$ cat src/rtl/bsg_strobe_gen_if.sv
// Interval/strobe bundle for bsg_strobe_gen. The master supplies the interval value and
// observes the strobe; the slave (the generator) consumes the interval and drives the strobe.
interface bsg_strobe_gen_if #(
    parameter int unsigned width_p = 8
) ();
    logic [width_p-1:0] init_val_r;
    logic               strobe_r;

    modport master (
        output init_val_r,
        input  strobe_r
    );

    modport slave (
        input  init_val_r,
        output strobe_r
    );
endinterface

$ cat src/rtl/bsg_strobe_gen.sv
// Programmable periodic strobe: one-cycle pulse every (N+1) cycles, N from the interface.
// Optional simulation checks are compiled in with `define BSG_STROBE_GEN_CHECK_EN.
module bsg_strobe_gen #(
    parameter int unsigned width_p = 8
) (
    input  logic             clk_i,
    input  logic             reset_r_i,
    bsg_strobe_gen_if.slave  bus_io
);
    localparam logic [width_p-1:0] One = {{(width_p-1){1'b0}}, 1'b1};

    logic [width_p-1:0] cnt_q, cnt_d;
    logic [width_p-1:0] init_q;
    logic               strobe_q, strobe_d;

    // Reload uses init_q, i.e. the interval value from the cycle before the strobe cycle.
    always_comb begin
        cnt_d    = (cnt_q == '0) ? init_q : (cnt_q - One);
        strobe_d = (cnt_d == '0);
    end

    always_ff @(posedge clk_i) begin
        init_q <= bus_io.init_val_r;
        if (reset_r_i) begin
            cnt_q    <= bus_io.init_val_r;
            strobe_q <= 1'b0;
        end else begin
            cnt_q    <= cnt_d;
            strobe_q <= strobe_d;
        end
    end

    assign bus_io.strobe_r = strobe_q;

`ifdef BSG_STROBE_GEN_CHECK_EN
    logic [width_p:0] gap_q;
    logic [width_p:0] exp_gap_q;
    logic             armed_q;

    // gap_q counts cycles since the last strobe; exp_gap_q is 1 + the N reloaded at it.
    always_ff @(posedge clk_i) begin
        if ($isunknown(reset_r_i)) begin
            $error("bsg_strobe_gen: reset_r_i is X/Z");
            $finish;
        end else if (reset_r_i) begin
            armed_q <= 1'b0;
            gap_q   <= '0;
        end else begin
            if ($isunknown(bus_io.init_val_r)) begin
                $error("bsg_strobe_gen: init_val_r_i is X/Z on a non-reset edge");
                $finish;
            end
            gap_q <= gap_q + {{width_p{1'b0}}, 1'b1};
            if (strobe_q) begin
                if (armed_q && (gap_q != exp_gap_q)) begin
                    $error("bsg_strobe_gen: interval %0d, expected %0d", gap_q, exp_gap_q);
                    $finish;
                end
                armed_q   <= 1'b1;
                gap_q     <= {{width_p{1'b0}}, 1'b1};
                exp_gap_q <= {1'b0, init_q} + {{width_p{1'b0}}, 1'b1};
            end
        end
    end
`else
`endif

endmodule

$ cat src/flat_wrapper.sv
// flat-port wrapper written by rule: the top's interface ports become plain ports
module bsg_strobe_gen_flat 
#(
    parameter int unsigned width_p = 8
)
  (clk_i, reset_r_i, bus_io_init_val_r, bus_io_strobe_r);
  bsg_strobe_gen_if #(.width_p(width_p)) bus_io_i ();
  input  logic clk_i;
  input  logic reset_r_i;
  input wire logic [$bits(bus_io_i.init_val_r)-1:0] bus_io_init_val_r;
  output wire logic [$bits(bus_io_i.strobe_r)-1:0] bus_io_strobe_r;
  assign bus_io_i.init_val_r = bus_io_init_val_r;
  assign bus_io_strobe_r = bus_io_i.strobe_r;
  bsg_strobe_gen #(.width_p(width_p)) u_core (.clk_i(clk_i), .reset_r_i(reset_r_i), .bus_io(bus_io_i));
endmodule
$ cat config.mk
export PLATFORM = asap7
export DESIGN_NAME = bsg_strobe_gen_flat
export DESIGN_NICKNAME = d
export VERILOG_FILES = /design/src/rtl/bsg_strobe_gen_if.sv /design/src/rtl/bsg_strobe_gen.sv /design/src/flat_wrapper.sv
export SDC_FILE = /design/constraint.sdc
export NUM_CORES = 1
export LEC_CHECK = 0
export BUFFER_PORTS_ARGS = -buffer_cell BUFx4_ASAP7_75t_R
export CAP_MARGIN = 30
export CORE_MARGIN = 0.75
export CORE_UTILIZATION = 39
export CORNER = TC
export CTS_CLUSTER_SIZE = 28
export DETAILED_ROUTE_END_ITERATION = 16
export PLACE_DENSITY_LB_ADDON = 0.1
export SYNTH_ARGS = -nofsm -noshare
export SYNTH_HDL_FRONTEND = slang
export SYNTH_SLANG_ARGS = --single-unit
$ cat constraint.sdc
# times in ps, capacitances in fF
create_clock -name clk_i -period 650 [get_ports clk_i]
set_input_delay 130 -clock clk_i [delete_from_list [all_inputs] [get_ports clk_i]]
set_output_delay 130 -clock clk_i [all_outputs]
set_load 3 [all_outputs]
; ---- Word-level counts from Yosys, hierarchy flattened
; Index checks and enable logic that the tools add are counted.
[op_classes]
add_sub_neg = 1
n_mux = 2
n_reduce_logical = 2
[op_table]
columns = operator, n
row1 = 8-bit logical NOT, 2
row2 = 8-bit two-way mux, 2
row3 = 8-bit by 1-bit subtractor with 8-bit output (second input constant), 1
[word_totals]
ff_bits = 17
output_inout_bits = 1

; ---- Logic depth before layout (Yosys ltp)
[depth]
ltp_word = 3
depth_mapped = 6
ltp_nobuf = 4

; ---- Least setup slack after synthesis
; Ideal clock, no wire load.
[synth_timing]
kind = register to register
start = register u_core.cnt_q[1]
end = register u_core.strobe_q, in the netlist u_core.bus_io.strobe_r
setup_time_ps = 20.5
t_arrival_ps = 226.0
slack_ps = 403.6
path_stages_with_launch = 6
n_path_buf = 1
synth_period_minus_slack_ps = 246.4
cell_sequence = DFFHQNx1 -> AND4x2 -> BUFx6f -> AND3x4 -> OA222x2 -> AND4x2
[synth_via]
elab_chain_len = 3
word_cells_on_any_way = 4
classes_between = add/sub (1) / mux (1) / reduce/logical (2)
[synth_lines]
columns = item, line_no
row1 = from (decl), bsg_strobe_gen.sv:12  ; logic [width_p-1:0] cnt_q, cnt_d;
row2 = from (signal assigned), bsg_strobe_gen.sv:25  ; cnt_q <= bus_io.init_val_r;
row3 = from (signal assigned), bsg_strobe_gen.sv:28  ; cnt_q <= cnt_d;
row4 = 8-bit by 1-bit subtractor with 8-bit output / 8-bit logical NOT (equally long branches), bsg_strobe_gen.sv:18  ; cnt_d = (cnt_q == '0) ? init_q : (cnt_q - One);
row5 = 8-bit two-way mux *, bsg_strobe_gen.sv:18
row6 = 8-bit logical NOT *, bsg_strobe_gen.sv:19  ; strobe_d = (cnt_d == '0);
row7 = to (signal assigned), bsg_strobe_gen.sv:29  ; strobe_q <= strobe_d;
row8 = to (decl), bsg_strobe_gen.sv:14  ; logic strobe_q, strobe_d;
; Every way passes the cells marked *; elsewhere a longest branch is shown, timed or not.
; A chain may end at the register's enable or synchronous reset.

; ---- Worst setup path in the final report
[layout_timing]
start = register u_core.strobe_q, in the netlist u_core.bus_io.strobe_r
end = output port bus_io_strobe_r
[layout_rtl]
columns = item, line_no
row1 = to (decl), flat_wrapper.sv:11  ; output wire logic [$bits(bus_io_i.strobe_r)-1:0] bus_io_strobe_r;
; No word-level cell between the ends.

==> flow_metrics.tcl <==
set metrics [dict create \
    wl_um 164 \
    period_share 0.409 \
    synthAdderAreaFrac 0 \
    grt.total_usage 0.0475 \
    synth_cell_types 26 \
    post_cts.repair.setup_buffers 0 \
    root_buffer "BUFx2" \
    vias 695 \
    period_needed_ps 266 \
    io_pins 11 \
    rr_startpoint "u_core.cnt_q[0]$_DFF_P_" \
    startpoint "u_core.bus_io.strobe_r$_SDFF_PP0_" \
    p_comb_frac 0.201 \
    synth-simple-area-share 0.249 \
    hold_class "reg2reg" \
    syn_area_um2 11.2 \
    via_per_inst 5.47 \
    wl_m3_um 74 \
    arrival_ps 136 \
    tightest_slew_ps 63.3 \
    ys_ff_latch 17 \
    async_reset_ff_frac 0 \
    synthCells 78 \
    final_util 0.484 \
    hp-start "u_core.init_q[7]$_DFF_P_" \
    m4_length_um 10 \
    synth-compound-area-share 0.209 \
    setup_viol 0 \
    dpl.hpwl_um 127 \
    finish.net_count 100 \
    ant_nets 0 \
    antenna_cells 0 \
    vdd_ir_drop_max_mv 1.85 \
    grt_max_degree 13 \
    drive_above_1_share 0.382 \
    max_freq_mhz 3760 \
    grt_pass1_wl_um 287 \
    p_leak_nw 10.2 \
    clkPwrFrac 0.241 \
    power_density_nw_per_um2 4920 \
    drv_cap 0 \
    critPathCaptureType "output pin" \
    crit_path_start_kind "flop" \
    cts_resized 0 \
    drc 0 \
    critical_path_class "reg2out" \
    worst_ep_required_time_ps 520 \
    status "completed" \
    start_util 0.409 \
    cp_slowest_cell "DFFHQNx1" \
    cp_top_family "flip-flops" \
    die_area_um2 47.1 \
    avgRoutedWirePerCell_um 1.29 \
    io_buffer_count 10 \
    areaGrowthSynthToFinish_pct 18.3 \
    die_h_um 6.87 \
    synth_nets 88 \
    swShare 0.278 \
    yosys.area_share.xor_xnor 0.0286 \
    cp_slowest_stage_delay_ps 55 \
    numCtsBuffers 3 \
    worstPathCellList "INVx1, BUFx4" \
    place_congestion 0.470 \
    clock_latency_ps 44 \
    drt_iter0_markers 24 \
    core.rowCount 19 \
    cellInternalPower_w 0.0000472 \
    hold_violations 0 \
    top_layer_used "M5" \
    wl_m2_um 73 \
    setup_tns_ps 0 \
    cts_sinks 17 \
    rsz0062_at_grt "false" \
    cts_tree "built" \
    grt-ovfl-total 0 \
    dr.pass1.iters 2 \
    worst-path-buf-inv 2 \
    clkTransAtPathRegs_ps 30 \
    seq_area_frac_synth 0.442 \
    relSlewSlack 0.802 \
    worstPathMaxFanout 1 \
    power.share.sequential 0.558 \
    h-tree-depth 1 \
    p_switching_w 0.0000182 \
    fp.coreArea_um2 27.4 \
    synth_ff_type "DFFHQNx1" \
    fin_skew_ps 3.74 \
    die-width_um 6.87 \
    ctsHoldBuffers 0 \
    avgSynthCellArea_um2 0.144 \
    yosys_warnings 1 \
    clk_path_buf_depth 2 \
    grt_pass1_vias 668 \
    synth_comb_area_leader "simple AND/OR/NAND/NOR gates" \
    slew_viol_final 0 \
]
## cell type report
class	count	area [µm²]
Sequential cell	17	4.96
Fill cell	153	14.1
Clock buffer	4	0.292
Multi-Input combinational cell	48	5.47
Inverter	10	0.437
Timing Repair Buffer	10	1.02
Tap cell	38	1.11
## synthesized netlist by cell type (2+ instances only)
cell type,number,area share
DFFHQNx1,17,0.44
INVx1,10,0.039
AO21x1,7,0.055
AND4x2,5,0.052
NAND2x1,4,0.031
AND2x2,3,0.023
AND3x1,3,0.023
AOI21x1,3,0.031
NAND3x1,3,0.043
OA211x2,3,0.031
BUFx6f,2,0.026
NOR2x1,2,0.016
OA21x2,2,0.018
XNOR2x2,2,0.029
## flip-flops by register name (all words and copies together) (netlist names)
register                cells
u_core.cnt_q                8
u_core.bus_io.strobe_r      1
u_core.init_q               8
## cells by family (layout without fill, tap and decap cells)
kind of cell / count (synthesis) / count (layout)
AO/OA/AOI/OAI: 21 / 21
flip-flops: 17 / 17
buffers and inverters: 13 / 24
XOR/XNOR: 2 / 2
AND/OR/NAND/NOR: 25 / 25
## stage by stage
step	hold WS, ps	total power (W)	std cells	setup WS (ps)	instance area, µm²
3_5_place_dp	74.0	0.0000509	123	372	13.0
6_report	73.6	0.0000653	127	384	13.3
3_3_place_gp	74.6	0.0000510	123	375	13.0
2_1_floorplan	72.1	0.0000489	78	404	11.2
5_1_grt	75.6	0.0000676	127	374	13.3
4_1_cts	73.2	0.0000658	127	383	13.3
## worst min-delay path, cell delays in order, from the launching register on
cell and delay [ps]:
DFFHQNx1 58, OAI22x1 11, OA21x2 23
## metal layers
layer / GRT usage / vias to the layer above
M7: 0 / -
M6: 0 / 0
M5: 0.0232 / 0
M4: 0.0164 / 11
M3: 0.0831 / 29
M2: 0.111 / 360
M1: - / 295
## cell usage in the layout (no fill, tap or decap)
cell type / netlist / final
DFFHQNx1: 17 / 17
AND4x2: 5 / 5
OA21x2: 2 / 2
AO21x1: 7 / 7
NOR2x1: 2 / 2
OR2x2: 1 / 1
OAI21x1: 1 / 1
AND3x4: 1 / 1
XNOR2x2: 2 / 2
OA211x2: 3 / 3
AO32x1: 1 / 1
AO22x1: 1 / 1
NAND3x1: 3 / 3
OR2x4: 1 / 1
AND2x2: 3 / 3
OA22x2: 1 / 1
AOI21x1: 3 / 3
OA222x2: 1 / 1
NAND2x1: 4 / 4
BUFx4: 0 / 10
NOR3x1: 1 / 1
AND3x1: 3 / 3
AND5x1: 1 / 1
OAI22x1: 1 / 1
BUFx2: 1 / 4
INVx1: 10 / 10
## power groups by stage
| stage | combinational (W) | clock, W | sequential (W) |
|---|---|---|---|
| after detailed placement | 0.0000132 | 0 | 0.0000377 |
| final | 0.0000131 | 0.0000157 | 0.0000365 |
| after global routing | 0.0000138 | 0.0000170 | 0.0000368 |
| after floorplan | 0.0000119 | 0 | 0.0000369 |
| after CTS | 0.0000132 | 0.0000160 | 0.0000365 |
| after global placement | 0.0000132 | 0 | 0.0000377 |
## final timing paths
kind | cells after the start | end | slack [ps]
setup / recovery | 2 | bus_io_strobe_r | 384
hold / removal | 2 | u_core.cnt_q[7]$_DFF_P_ | 74
setup reg to reg | 4 | u_core.bus_io.strobe_r$_SDFF_PP0_ | 385
hold reg to reg | 2 | u_core.cnt_q[7]$_DFF_P_ | 74
Power figures use the tool's default switching activity.
